### config.mk
export PLATFORM = ihp-sg13g2
export DESIGN_NAME = ui_debounce
export DESIGN_NICKNAME = d
export VERILOG_FILES = /design/src/rtl/ui_debounce.sv
export SDC_FILE = /design/constraint.sdc
export NUM_CORES = 1
export LEC_CHECK = 0
export ABC_AREA = 1
export BUFFER_PORTS_ARGS = -buffer_cell sg13g2_buf_2
export CORE_ASPECT_RATIO = 1.75
export CORE_UTILIZATION = 51
export CTS_CLUSTER_SIZE = 5
export DETAILED_ROUTE_END_ITERATION = 7
export GPL_TIMING_DRIVEN = 0
export PLACE_DENSITY = 0.77
export SYNTH_ARGS = -nofsm -noshare
export SYNTH_HDL_FRONTEND = slang
export SYNTH_HIERARCHICAL = 1
export SYNTH_SLANG_ARGS = --single-unit
### constraint.sdc
create_clock -name clk -period 0.8 [get_ports clk]
set_input_delay 0.16 -clock clk [delete_from_list [all_inputs] [get_ports clk]]
set_output_delay 0.16 -clock clk [all_outputs]
set_load 0.01 [all_outputs]
### src/rtl/ui_debounce.sv
// ui_debounce: two-flop synchroniser plus independent per-bit debounce of the
// raw input pins. Outputs a clean level vector and one-cycle rise/fall pulses.

// Debounce lane for one bit. clean follows sync only after the mismatch has
// persisted for DEBOUNCE_CYCLES qualified ticks.
module ui_debounce_lane #(
  parameter int   DEBOUNCE_CYCLES = 16,
  parameter logic RESET_BIT       = 1'b0
) (
  input  logic clk,
  input  logic rst,
  input  logic sync,
  input  logic tick,
  output logic clean,
  output logic rise,
  output logic fall
);
  localparam int CW = $clog2(DEBOUNCE_CYCLES + 1);
  localparam logic [CW-1:0] CNT_LAST = CW'(DEBOUNCE_CYCLES - 1);

  logic [CW-1:0] cnt;

  // Any match restarts the count; a full run of mismatched ticks accepts the
  // new level and fires a pulse in the direction of the change.
  always_ff @(posedge clk or posedge rst) begin
    if (rst) begin
      cnt   <= '0;
      clean <= RESET_BIT;
      rise  <= 1'b0;
      fall  <= 1'b0;
    end else begin
      rise <= 1'b0;
      fall <= 1'b0;
      if (sync == clean) begin
        cnt <= '0;
      end else if (tick) begin
        if (cnt == CNT_LAST) begin
          clean <= sync;
          cnt   <= '0;
          rise  <= sync;
          fall  <= ~sync;
        end else begin
          cnt <= cnt + 1'b1;
        end
      end
    end
  end
endmodule

module ui_debounce #(
  parameter int               WIDTH           = 8,
  parameter int               DEBOUNCE_CYCLES = 16,
  parameter logic [WIDTH-1:0] RESET_VALUE     = '0
) (
  input  logic             clk,
  input  logic             rst,
  input  logic [WIDTH-1:0] raw_in,
  input  logic             tick,
  output logic [WIDTH-1:0] clean_out,
  output logic [WIDTH-1:0] rise,
  output logic [WIDTH-1:0] fall,
  output logic             changed
);
  logic [WIDTH-1:0] sync1, sync2;

  // Two-stage synchroniser; only sync2 is safe to use downstream.
  always_ff @(posedge clk or posedge rst) begin
    if (rst) begin
      sync1 <= RESET_VALUE;
      sync2 <= RESET_VALUE;
    end else begin
      sync1 <= raw_in;
      sync2 <= sync1;
    end
  end

  for (genvar g = 0; g < WIDTH; g++) begin : g_lane
    ui_debounce_lane #(
      .DEBOUNCE_CYCLES(DEBOUNCE_CYCLES),
      .RESET_BIT      (RESET_VALUE[g])
    ) u_lane (
      .clk  (clk),
      .rst  (rst),
      .sync (sync2[g]),
      .tick (tick),
      .clean(clean_out[g]),
      .rise (rise[g]),
      .fall (fall[g])
    );
  end

  assign changed = |(rise | fall);
endmodule

==> metrics.csv, run 1 <==
stage,metric,value,unit
outcome,status,"complete, but fails checks",
outcome,failing checks,"fanout limit, setup timing",
global_route,first-pass GRT wire length,13790,um
timing,final max-slew violation count,0,
cells_and_area,most frequent cells in the layout,"63 x dfrbpq_1, 59 x nor2_1, 39 x nand2_1",
timing,Max-Slew Margin vs Limit,90.75,%
cells_and_area,"commonest non-fill, non-tap cell in the layout",dfrbpq_1,
timing,Tightest Pin Transition,0.2318,ns
place,dpl cell area,6238,um^2
worst_setup_path,Setup crit end kind,output pin,
worst_hold_path,Hold Path Class,primary input to register,
die,Core ar.,11280,um^2
cells_and_area,final std cells w/o fill,406,
power_and_ir_drop,Peak supply drop,0.03150,V
drt,routed wire length,8792,um
worst_setup_path,"CP delay by family, top",simple AND/OR/NAND/NOR gates,
worst_setup_path,CP Cell Sequence,nor2_1 -> nand2_2 -> nor2_2 -> nand2_1 -> buf_2,
clocking,CTS max path bufs,2,
die,die width,116.1,um
timing,crit path time final,0.9695,ns
global_route,largest net degree at the start of global routing,17,
clocking,CTS sink cnt,80,
place,placer congestion estimate,0.4842,
logic_synthesis,Simple-Gate Fraction of Synth Area,28.19,%
worst_setup_path,reg2reg end,g_lane[4].u_lane/cnt[0],
global_route,gr usage total,6.254,%
clocking,TritonCTS clock tree,built,
timing,max-fanout violation count,1,
worst_setup_path,kind of critical path,register to output pin,
die,Tapcell Cnt,0,
worst_setup_path,launch point of the critical path,g_lane[4].u_lane/fall,
logic_synthesis,register bit total from synthesis,80,
timing,RSZ-0062 raised after global routing,yes,
die,die height,176.9,um
place,Buffers on Ports,35,
drt,DRT iter0 DRCs,107,
clocking,CTS root buf,buf_8,
cells_and_area,share of cells above drive strength 1,26.11,%
logic_synthesis,Syn Area/Cell,18.34,um^2
worst_setup_path,r2r setup slk,0.01,ns
cells_and_area,Diodes inserted,0,
cells_and_area,Nets,419,
cells_and_area,area delta synth->final,25.47,%
worst_setup_path,startpoint class of the critical path,register,
worst_setup_path,reg2reg path depth,4,
clocking,clock latency on the worst-skew pair,0.29,ns
die,row count,37,
timing,endpoints failing setup,1,
drt,wire per inst,21.66,um
drt,drt pass-1 iters,4,
worst_setup_path,crit-path max FO,2,
logic_synthesis,count of different cell masters after synthesis,12,
worst_setup_path,WP data arrival,0.81,ns
drt,Routed Antenna Nets,0,
place,placed cell count,362,
clocking,total CTS buffers,17,
drt,vias per cell,5.495,
logic_synthesis,Compound-Gate Fraction of Synth Area,0,%
worst_setup_path,"Req. time, crit path",0.64,ns
clocking,CTS H-tree lvls,4,
timing,fmax,1031,MHz
logic_synthesis,Mapped Area,5870,um^2
worst_setup_path,Critical R2R Launch,sync2[4],
power_and_ir_drop,Cell Pwr Density,1359,nW/um^2
worst_setup_path,CP max-delay cell,dfrbpq_1,
timing,post-route setup slack,-0.1695,ns
logic_synthesis,XOR/XNOR Fraction of Synth Area,1.978,%
run,Max-Cap Viols,0,
global_route,initial antenna violation count,0,
logic_synthesis,post-synthesis mux area share,0,%
logic_synthesis,Post-Syn Nets,331,
logic_synthesis,main combinational cell family by area after synthesis,simple AND/OR/NAND/NOR gates,
worst_setup_path,WP buf/inv,1,
logic_synthesis,Post-Syn Instances,320,
die,Initial Util,52.04,%
clocking,Clock transition at path regs,0.03,ns
drt,DRC,0,
global_route,vias in the first global route,2215,
die,I/O pin count,36,
global_route,gr ovfl total,0,
worst_setup_path,CP Depth,5,
logic_synthesis,YS warnings,11,
worst_setup_path,CP Capture Point,changed,
timing,"Hold Violations, Final",0,
place,DP HPWL,6148,um
timing,Final Cycle Share,121.2,%
timing,final hold slack,0.1236,ns
power_and_ir_drop,Pleak,302.8,nW
die,Die ar.,20540,um^2
timing,Clock Skews,0.005562,ns
cells_and_area,fin area,7365,um^2
drt,detailed-route via count,2231,
worst_setup_path,CP max stage delay,0.18,ns
logic_synthesis,post-synthesis sequential area ratio,66.77,%
-- how the worst min path moves through the flow --
stage	from	endpoint	depth (start not counted)
2_1_floorplan	sync1[0]	sync2[0]	0
3_3_place_gp	sync1[0]	sync2[0]	0
3_5_place_dp	sync1[2]	sync2[2]	0
4_1_cts	tick	g_lane[2].u_lane/cnt[0]	3
5_1_grt	tick	g_lane[2].u_lane/cnt[0]	3
6_report	tick	g_lane[2].u_lane/cnt[0]	3
-- worst min-delay path: stages --
cell and delay (ns):
buf_2 0.09, nor2_1 0.07, nor3_1 0.05
-- stage by stage --
stage | TNS [ns] | util (%) | total power [mW] | worst slack (ns)
after global placement | -6.602 | 54.86 | 5.787 | -0.1651
after global routing | -0.3439 | 65.30 | 10.26 | -0.2423
after floorplan | 0 | - | 5.724 | 0.1237
final | -0.1695 | 65.30 | 10.01 | -0.1695
after detailed placement | -20.58 | 55.31 | 5.805 | -0.5102
after CTS | -0.2153 | 63.11 | 10.03 | -0.2153
-- flip-flops by register name, indices dropped and copies added, names as in the netlist --
register,cells
g_lane.u_lane/cnt,40
g_lane.u_lane/clean,8
g_lane.u_lane/fall,8
g_lane.u_lane/rise,8
sync1,8
sync2,8
-- repair_timing --
| item | in CTS | in global routing |
|---|---|---|
| hold buffers | 8 | 0 |
| endpoints found under the hold margin | 8 | 0 |
| setup buffers | 0 | 20 |
| resized for setup | 4 | 33 |
| gates cloned | 0 | 0 |
| pin swaps | 1 | 21 |
| endpoints found under the setup margin | 35 | 35 |
-- layer usage --
layer | GRT usage [%] | routed length [um]
Metal2 | 18.25 | 5427
Metal4 | 0 | 155
Metal5 | 0 | 0
Metal3 | 8.215 | 3209
-- cells in the mapped netlist --
cell type  instances  area share [%]
dfrbpq_1          80              67
nor2_1            66             8.2
nand2_1           43             5.3
inv_1             33             3.1
nor2b_1           24             3.7
nor3_1            24             3.7
nand3_1           16             2.5
nand2b_1           8             1.2
nor2_2             8             1.5
nor2b_2            8             1.7
xnor2_1            8             2.0
nand2_2            2            0.37
-- logic make-up (layout without fill, tap and decap cells) --
logic type    after synthesis  count (layout)
simple gates              199             199
xor+xnor                    8               8
buf+inv                    33             119
flops                      80              80
-- area by class of cell --
class	instances	area, um^2
Sequential cell	80	3950
Fill cell	523	3914
Multi-Input combinational cell	207	1825
Clock buffer	17	749.3
Timing Repair Buffer	69	660.4
Inverter	33	179.6
-- power breakdown --
part | internal (mW) | switching (mW)
clock | 2.99 | 1.20
sequential | 5.51 | 0.0424
combinational | 0.123 | 0.152
total | 8.62 | 1.39
Note: power is estimated with default switching activity, not from simulation.
==> run 2, diff against run 1 <==
- CORE_UTILIZATION: 51 -> 52
- PLACE_DENSITY: 0.77 -> 0.78
- SYNTH_HIERARCHICAL: 1 -> default
==> metrics.csv, run 2 <==
stage,metric,value,unit,change
drt,vias per cell,5.381,,-2.1%
cells_and_area,Reg area,3955,um^2,+0.14%
global_route,gr usage total,6.552,%,+0.30 points
run,Max-Cap Viols,0,,unchanged
place,Buffers on Ports,35,,unchanged
worst_setup_path,most frequent cell on the critical path,nor2_2,,
power_and_ir_drop,Peak supply drop,0.01658,V,-47%
logic_synthesis,post-synthesis sequential area ratio,65.28,%,-1.5 points
die,die width,116.2,um,+0.11%
outcome,failing checks,"fanout limit, setup timing",,
cells_and_area,Top reg by flops,g_lane.u_lane.cnt,,
timing,RSZ-0062 raised after global routing,yes,,
drt,drt pass-1 iters,5,,+1
global_route,largest net degree at the start of global routing,17,,unchanged
timing,Max-Slew Margin vs Limit,88.82,%,-1.9 points
logic_synthesis,YS warnings,1,,-10
cells_and_area,"commonest non-fill, non-tap cell in the layout",nor2_1,,
global_route,initial antenna violation count,0,,unchanged
cells_and_area,multi-input logic area,1756,um^2,-3.8%
global_route,gr ovfl total,0,,unchanged
logic_synthesis,share of the synthesized area in the top cell type,65.28,%,-1.5 points
timing,Final Cycle Share,128.6,%,+7.4 points
place,placer congestion estimate,0.4981,,+2.9%
power_and_ir_drop,Pleak,291.0,nW,-3.9%
drt,Top Layer Used,Metal4,,
clocking,clock latency on the worst-skew pair,0.29,ns,about the same
timing,Clock Skews,0.005379,ns,-0.0001836 ns
logic_synthesis,Post-Syn Nets,354,,+6.9%
drt,Routed Antenna Nets,0,,unchanged
worst_setup_path,Setup crit end kind,output pin,,
drt,WL Metal3,3505,um,+9.2%
worst_hold_path,Hold Startpoint,tick,,
cells_and_area,Layout Utilization,68.36,%,+3.1 points
logic_synthesis,Syn Area/Cell,17.50,um^2,-4.6%
die,Initial Util,53.23,%,+1.2 points
worst_setup_path,CP Cell Sequence,nor2_2 -> nand2_2 -> nor2_2 -> nand4_1 -> buf_2,,
outcome,status,"complete, but fails checks",,
worst_setup_path,CP max stage delay,0.19,ns,about the same
logic_synthesis,dominant cell by count in the synthesized netlist,dfrbpq_1,,
worst_hold_path,Min-Delay Path Depth,4,,+1
worst_setup_path,r2r setup slk,0.01,ns,about the same
drt,routed wire length,9138,um,+3.9%
cells_and_area,area delta synth->final,28.41,%,
cells_and_area,share of cells above drive strength 1,23.42,%,-2.7 points
worst_setup_path,startpoint class of the critical path,register,,
timing,max-fanout violation count,1,,unchanged
cells_and_area,Diodes inserted,0,,unchanged
clocking,CTS H-tree lvls,4,,unchanged
drt,DRC,0,,unchanged
cells_and_area,Nets,457,,+9.1%
timing,"Hold Violations, Final",0,,unchanged
logic_synthesis,Post-Syn Instances,343,,+7.2%
worst_setup_path,crit-path max FO,2,,unchanged
logic_synthesis,most common library cells after synthesis,"80 x dfrbpq_1, 70 x nor2_1, 47 x nand2_1",,
die,Core ar.,11280,um^2,unchanged
logic_synthesis,synth top area cells,"dfrbpq_1 65%, nor2_1 8.5%, nand2_1 5.7%",,
logic_synthesis,count of different cell masters after synthesis,19,,+7
cells_and_area,Largest register FFs,40,,unchanged
worst_setup_path,kind of critical path,register to output pin,,
drt,DRT iter0 DRCs,125,,+17%
clocking,CTS sink cnt,80,,unchanged
die,Die ar.,20590,um^2,+0.24%
global_route,vias in the first global route,2360,,+6.5%
timing,fmax,971.8,MHz,-5.8%
worst_setup_path,CP max-delay cell,dfrbpq_2,,
drt,Metal4 wire length,100,um,-35%
timing,Fin Setup TNS,-0.2815,ns,-0.1119 ns
place,DP HPWL,6522,um,+6.1%
worst_setup_path,WP data arrival,0.87,ns,+0.06 ns
clocking,total CTS buffers,17,,unchanged
timing,endpoints failing setup,2,,+1
timing,post-route setup slack,-0.2291,ns,-0.05952 ns
drt,wire per inst,20.58,um,-5.0%
die,die height,177.1,um,+0.13%
timing,final max-slew violation count,0,,unchanged
clocking,Clock transition at path regs,0.03,ns,about the same
die,I/O pin count,36,,unchanged
logic_synthesis,ys flop type,dfrbpq_1,,
clocking,CTS root buf,buf_8,,
worst_setup_path,reg2reg end,g_lane[3].u_lane.cnt[4],,
clocking,TritonCTS clock tree,built,,
worst_setup_path,Critical R2R Launch,g_lane[3].u_lane.clean,,
logic_synthesis,Mapped Area,6004,um^2,+2.3%
drt,detailed-route via count,2389,,+7.1%
power_and_ir_drop,Cell Pwr Density,1297,nW/um^2,-4.5%
die,Tapcell Cnt,0,,unchanged
worst_hold_path,Hold Path Class,primary input to register,,
die,row count,37,,unchanged
cells_and_area,fillers,483,,-7.6%
timing,Tightest Pin Transition,0.2803,ns,+0.04848 ns
worst_hold_path,Min-Delay Endpoint,g_lane[1].u_lane.cnt[0],,
logic_synthesis,register bit total from synthesis,80,,unchanged
timing,crit path time final,1.029,ns,+0.05952 ns
worst_setup_path,launch point of the critical path,g_lane[5].u_lane.rise,,
drt,wl on Metal2,5531,um,+1.9%
global_route,first-pass GRT wire length,14540,um,+5.4%
cells_and_area,most frequent cells in the layout,"62 x nor2_1, 60 x dfrbpq_1, 55 x buf_1",,
logic_synthesis,largest area contributor in the netlist,dfrbpq_1,,
worst_setup_path,"Req. time, crit path",0.64,ns,about the same
worst_setup_path,reg2reg path depth,5,,+1
clocking,CTS max path bufs,2,,unchanged
==> run 2: cell types whose count changed after synthesis, sizes merged, moves of 2 or more <==
cell,before,now
buf,0,26
nor2b,32,22
nor3,24,28
nand2b,8,5
nor2,74,71
and2,0,2
nand2,45,47
nand4,0,2
xor2,0,2
==> run 2: worst max-delay path by stage <==
stage	endpoint	slack [ns]	cells after the start
final	changed	-0.23	5
after global routing	changed	-0.30	4
after CTS	changed	-0.25	5
after detailed placement	g_lane[0].u_lane.cnt[3]	-0.50	8
after global placement	g_lane[2].u_lane.clean	-0.11	2
after floorplan	g_lane[0].u_lane.clean	0.10	1
==> run 2: final cells by class <==
cell class / count / share of cell area [%]
inverter: 32 / 2.401
multi-input combinational: 205 / 22.78
clock buffer: 17 / 9.720
sequential: 80 / 51.31
timing repair buffer: 93 / 11.74
buffer: 17 / 2.048
==> run 2: what timing repair did <==
item / 4_1_cts / 5_1_grt
endpoints found under the hold margin: 8 / 0
pin swaps: 6 / 22
gates resized for setup: 21 / 31
hold buffers: 8 / 0
setup endpoints to repair: 34 / 55
setup buffers: 3 / 31
==> run 2: critical path: cells and delay by family (launching register included) <==
kind                   cells  cell delay, ns
and+or+nand+nor            4            0.28
DFF                        1            0.19
buffers and inverters      1            0.11
==> run 2: cells by family (layout without fill, tap and decap cells) <==
group | Yosys count | count (layout) | synth area share, %
xor+xnor | 9 | 9 | 2.176
flops | 80 | 80 | 65.28
buf+inv | 58 | 159 | 6.377
simple gates | 195 | 195 | 26.02
compound gates | 1 | 1 | 0.1511
==> run 2: metal layers <==
metal	GRT usage [%]	vias to the layer above
Metal5	0	-
Metal4	0	0
Metal3	9.002	28
Metal2	18.58	1045
Metal1	-	1316
==> run 2: report_power, final <==
group | total (mW) | internal, mW | switching, mW
clock | 4.17 | 2.99 | 1.19
sequential | 5.55 | 5.51 | 0.0438
combinational | 0.274 | 0.121 | 0.152
total | 10.0 | 8.62 | 1.39
==> run 2: through the flow <==
step / worst slack [ns] / std cells / power [mW] / area (um^2) / hold WS (ns)
finish: -0.2291 / 444 / 10.00 / 7709 / 0.1467
global route: -0.3033 / 444 / 10.25 / 7709 / 0.1365
CTS: -0.2540 / 420 / 10.03 / 7406 / 0.1794
detailed placement: -0.4960 / 394 / 5.807 / 6443 / 0.1855
global placement: -0.1134 / 378 / 5.773 / 6327 / 0.1843
floorplan: 0.1004 / 343 / 5.716 / 6009 / 0.1836
==> run 3, diff against run 2 <==
- ABC_AREA: 1 -> 0
- CORE_UTILIZATION: 52 -> 51
- PLACE_DENSITY: 0.78 -> 0.77
==> metrics.csv, run 3 <==
stage,metric,value,unit,change
cells_and_area,share of cells above drive strength 1,30.81,%,+7.4 points
drt,DRC,0,,unchanged
cells_and_area,fillers,468,,-3.1%
timing,Clock Skews,0.006326,ns,+0.0009471 ns
die,Core ar.,11280,um^2,unchanged
clocking,TritonCTS clock tree,built,,
timing,Tightest Pin Transition,0.2446,ns,-0.03570 ns
global_route,first-pass GRT wire length,14040,um,-3.4%
timing,max-fanout violation count,1,,unchanged
power_and_ir_drop,Peak supply drop,0.007903,V,-52%
timing,post-route setup slack,-0.3199,ns,-0.09088 ns
place,DP HPWL,6152,um,-5.7%
cells_and_area,Largest register FFs,40,,unchanged
timing,"Hold Violations, Final",0,,unchanged
worst_setup_path,Critical R2R Launch,g_lane[7].u_lane.cnt[0],,
clocking,CTS sink cnt,80,,unchanged
global_route,gr ovfl total,0,,unchanged
power_and_ir_drop,sw frac,14.29,%,+0.44 points
run,Max-Cap Viols,0,,unchanged
worst_setup_path,CP max stage delay,0.21,ns,+0.02 ns
place,placer congestion estimate,0.4681,,-6.0%
worst_setup_path,reg2reg end,g_lane[7].u_lane.fall,,
drt,DRT iter0 DRCs,107,,-14%
power_and_ir_drop,Sw Pwr,1.449,mW,+4.6%
drt,WL Metal3,3248,um,-7.3%
cells_and_area,"commonest non-fill, non-tap cell in the layout",buf_1,,
drt,wl on Metal2,6565,um,+19%
worst_setup_path,kind of critical path,register to output pin,,
drt,vias per cell,5.717,,+6.3%
die,Tapcell Cnt,0,,unchanged
worst_setup_path,CP max-delay cell,nor4_1,,
worst_setup_path,"CP delay by family, top",simple AND/OR/NAND/NOR gates,,
drt,detailed-route via count,2264,,-5.2%
worst_hold_path,Hold Startpoint,sync1[0],,
logic_synthesis,post-synthesis sequential area ratio,66.34,%,+1.1 points
cells_and_area,Top reg by flops,g_lane.u_lane.cnt,,
worst_setup_path,WP buf/inv,1,,unchanged
timing,Fin Setup TNS,-0.5345,ns,-0.2531 ns
power_and_ir_drop,internal power,8.696,mW,+0.93%
power_and_ir_drop,Tot Pwr,10.15,mW,+1.4%
timing,final max-slew violation count,0,,unchanged
logic_synthesis,largest area contributor in the netlist,dfrbpq_1,,
drt,wire per inst,25.17,um,+22%
logic_synthesis,most common library cells after synthesis,"80 x dfrbpq_1, 32 x nor2_1, 24 x buf_1, 24 x xnor2_1, 17 x inv_1",,
clocking,total CTS buffers,17,,unchanged
cells_and_area,Diodes inserted,0,,unchanged
worst_setup_path,Setup crit end kind,output pin,,
cells_and_area,most frequent cells in the layout,"61 x buf_1, 47 x buf_2, 45 x dfrbpq_1",,
global_route,initial antenna violation count,0,,unchanged
drt,Routed Antenna Nets,0,,unchanged
worst_hold_path,Min-Delay Path Depth,0,,-4
logic_synthesis,count of different cell masters after synthesis,19,,unchanged
logic_synthesis,Syn Area/Cell,21.33,um^2,+22%
worst_setup_path,startpoint class of the critical path,register,,
worst_hold_path,Hold Path Class,register to register,,
die,I/O pin count,36,,unchanged
cells_and_area,Nets,409,,-11%
clocking,clock latency on the worst-skew pair,0.29,ns,about the same
worst_setup_path,WP data arrival,0.96,ns,+0.09 ns
outcome,status,"complete, but fails checks",,
drt,drt pass-1 iters,4,,-1
timing,fmax,892.9,MHz,-8.1%
clocking,Clock transition at path regs,0.03,ns,about the same
worst_setup_path,CP Cell Sequence,nor4_1 -> nand4_1 -> buf_2,,
global_route,largest net degree at the start of global routing,17,,unchanged
power_and_ir_drop,sequential power share,55.3,%,-0.2 points
clocking,CTS max path bufs,2,,unchanged
logic_synthesis,synth top area cells,"dfrbpq_1 66%, xnor2_1 5.9%, nor2_1 3.9%",,
power_and_ir_drop,part of the power in combinational logic,3.3,%,+0.6 points
power_and_ir_drop,Pleak,284.2,nW,-2.3%
worst_setup_path,crit-path max FO,2,,unchanged
logic_synthesis,dominant cell by count in the synthesized netlist,dfrbpq_1,,
power_and_ir_drop,Cell Pwr Density,1290,nW/um^2,-0.57%
logic_synthesis,ys flop type,dfrbpq_1,,
worst_hold_path,Min-Delay Endpoint,sync2[0],,
die,row count,37,,unchanged
clocking,CTS root buf,buf_8,,
worst_setup_path,"Req. time, crit path",0.64,ns,about the same
die,Initial Util,52.38,%,-0.85 points
logic_synthesis,Post-Syn Instances,277,,-19%
worst_setup_path,r2r setup slk,-0.06,ns,-0.07 ns
timing,Max-Slew Margin vs Limit,90.24,%,+1.4 points
drt,Top Layer Used,Metal4,,
drt,Metal4 wire length,153,um,+53%
logic_synthesis,share of the synthesized area in the top cell type,66.34,%,+1.1 points
power_and_ir_drop,Clock power frac,41.5,%,-0.2 points
die,die width,116.4,um,+0.12%
logic_synthesis,Mapped Area,5908,um^2,-1.6%
timing,Final Cycle Share,140.0,%,+11 points
global_route,vias in the first global route,2197,,-6.9%
die,Die ar.,20640,um^2,+0.25%
timing,RSZ-0062 raised after global routing,yes,,
outcome,failing checks,"fanout limit, setup timing",,
global_route,gr usage total,6.369,%,-0.18 points
clocking,CTS H-tree lvls,4,,unchanged
logic_synthesis,register bit total from synthesis,80,,unchanged
timing,crit path time final,1.120,ns,+0.09088 ns
cells_and_area,area delta synth->final,33.14,%,
timing,endpoints failing setup,8,,+6
timing,final hold slack,0.1915,ns,+0.04475 ns
drt,routed wire length,9967,um,+9.1%
place,Buffers on Ports,35,,unchanged
logic_synthesis,Post-Syn Nets,288,,-19%
logic_synthesis,YS warnings,1,,unchanged
worst_setup_path,reg2reg path depth,4,,-1
die,die height,177.4,um,+0.13%
run 3: cell count changes in the layout (fill, tap and decap cells not counted), moves of 14 or more:
| cell | change |
|---|---|
| nor3_1 | -18 |
| dfrbpq_1 | -15 |
| xor2_1 | +14 |
| nand2_1 | -32 |
| xnor2_1 | +17 |
| nor2_1 | -30 |
| nor2b_1 | -18 |
| dfrbpq_2 | +15 |
run 3: worst max-delay path by stage:
stage,from,cells after the start,slack (ns),endpoint
2_1_floorplan,g_lane[7].u_lane.cnt[0],3,0.01,g_lane[7].u_lane.clean
3_3_place_gp,tick,5,-0.16,g_lane[3].u_lane.clean
5_1_grt,g_lane[0].u_lane.rise,3,-0.41,changed
4_1_cts,g_lane[4].u_lane.fall,3,-0.32,changed
3_5_place_dp,tick,8,-0.51,g_lane[5].u_lane.cnt[1]
6_report,g_lane[0].u_lane.rise,3,-0.32,changed
run 3: logic make-up (layout without fill, tap and decap cells):
kind of cell,count (synthesis),after routing,share of synthesized area [%]
flops,80,80,66.34
mux,8,8,2.457
simple gates,97,97,14.93
xor+xnor,40,40,9.828
compound gates,8,8,1.229
buf+inv,44,163,5.221
run 3: worst register-to-register path, stage by stage, from the launching register on:
cell	delay (ns)
dfrbpq_2	0.20
and4_1	0.18
nand3b_1	0.18
buf_2	0.13
nor3_2	0.06
run 3: routing by layer:
| metal | GRT usage, % | up-vias |
|---|---|---|
| Metal4 | 0 | 0 |
| Metal5 | 0 | - |
| Metal1 | - | 1194 |
| Metal2 | 19.13 | 1039 |
| Metal3 | 7.955 | 31 |
run 3: layout make-up:
class | instances | area, um^2 | share of cell area [%]
sequential | 80 | 3983 | 50.63
multi-input combinational | 153 | 1756 | 22.33
timing repair buffer | 111 | 1081 | 13.75
clock buffer | 17 | 749.3 | 9.527
buffer | 18 | 197.8 | 2.514
inverter | 17 | 97.98 | 1.246
run 3: timing repair:
| action | in CTS | in global routing |
|---|---|---|
| endpoints found under the setup margin | 52 | 54 |
| hold buffers | 8 | 0 |
| setup buffers | 23 | 28 |
| gates resized for setup | 37 | 30 |
| pin swaps | 11 | 19 |
| endpoints found under the hold margin | 8 | 0 |
run 3: power by group through the flow:
stage,clock network (mW),logic (mW),registers (mW)
4_1_cts,4.24,0.280,5.60
5_1_grt,4.41,0.365,5.61
3_5_place_dp,0,0.234,5.63
2_1_floorplan,0,0.160,5.62
3_3_place_gp,0,0.206,5.63
6_report,4.21,0.334,5.61
run 3: per-stage QoR:
step | utilization, % | setup slack (ns) | instance area (um^2) | std cells
floorplan | - | 0.01132 | 5913 | 277
global placement | 55.24 | -0.1589 | 6231 | 312
detailed placement | 56.34 | -0.5124 | 6354 | 329
CTS | 66.67 | -0.3159 | 7519 | 375
global route | 69.74 | -0.4145 | 7865 | 396
finish | 69.74 | -0.3199 | 7865 | 396
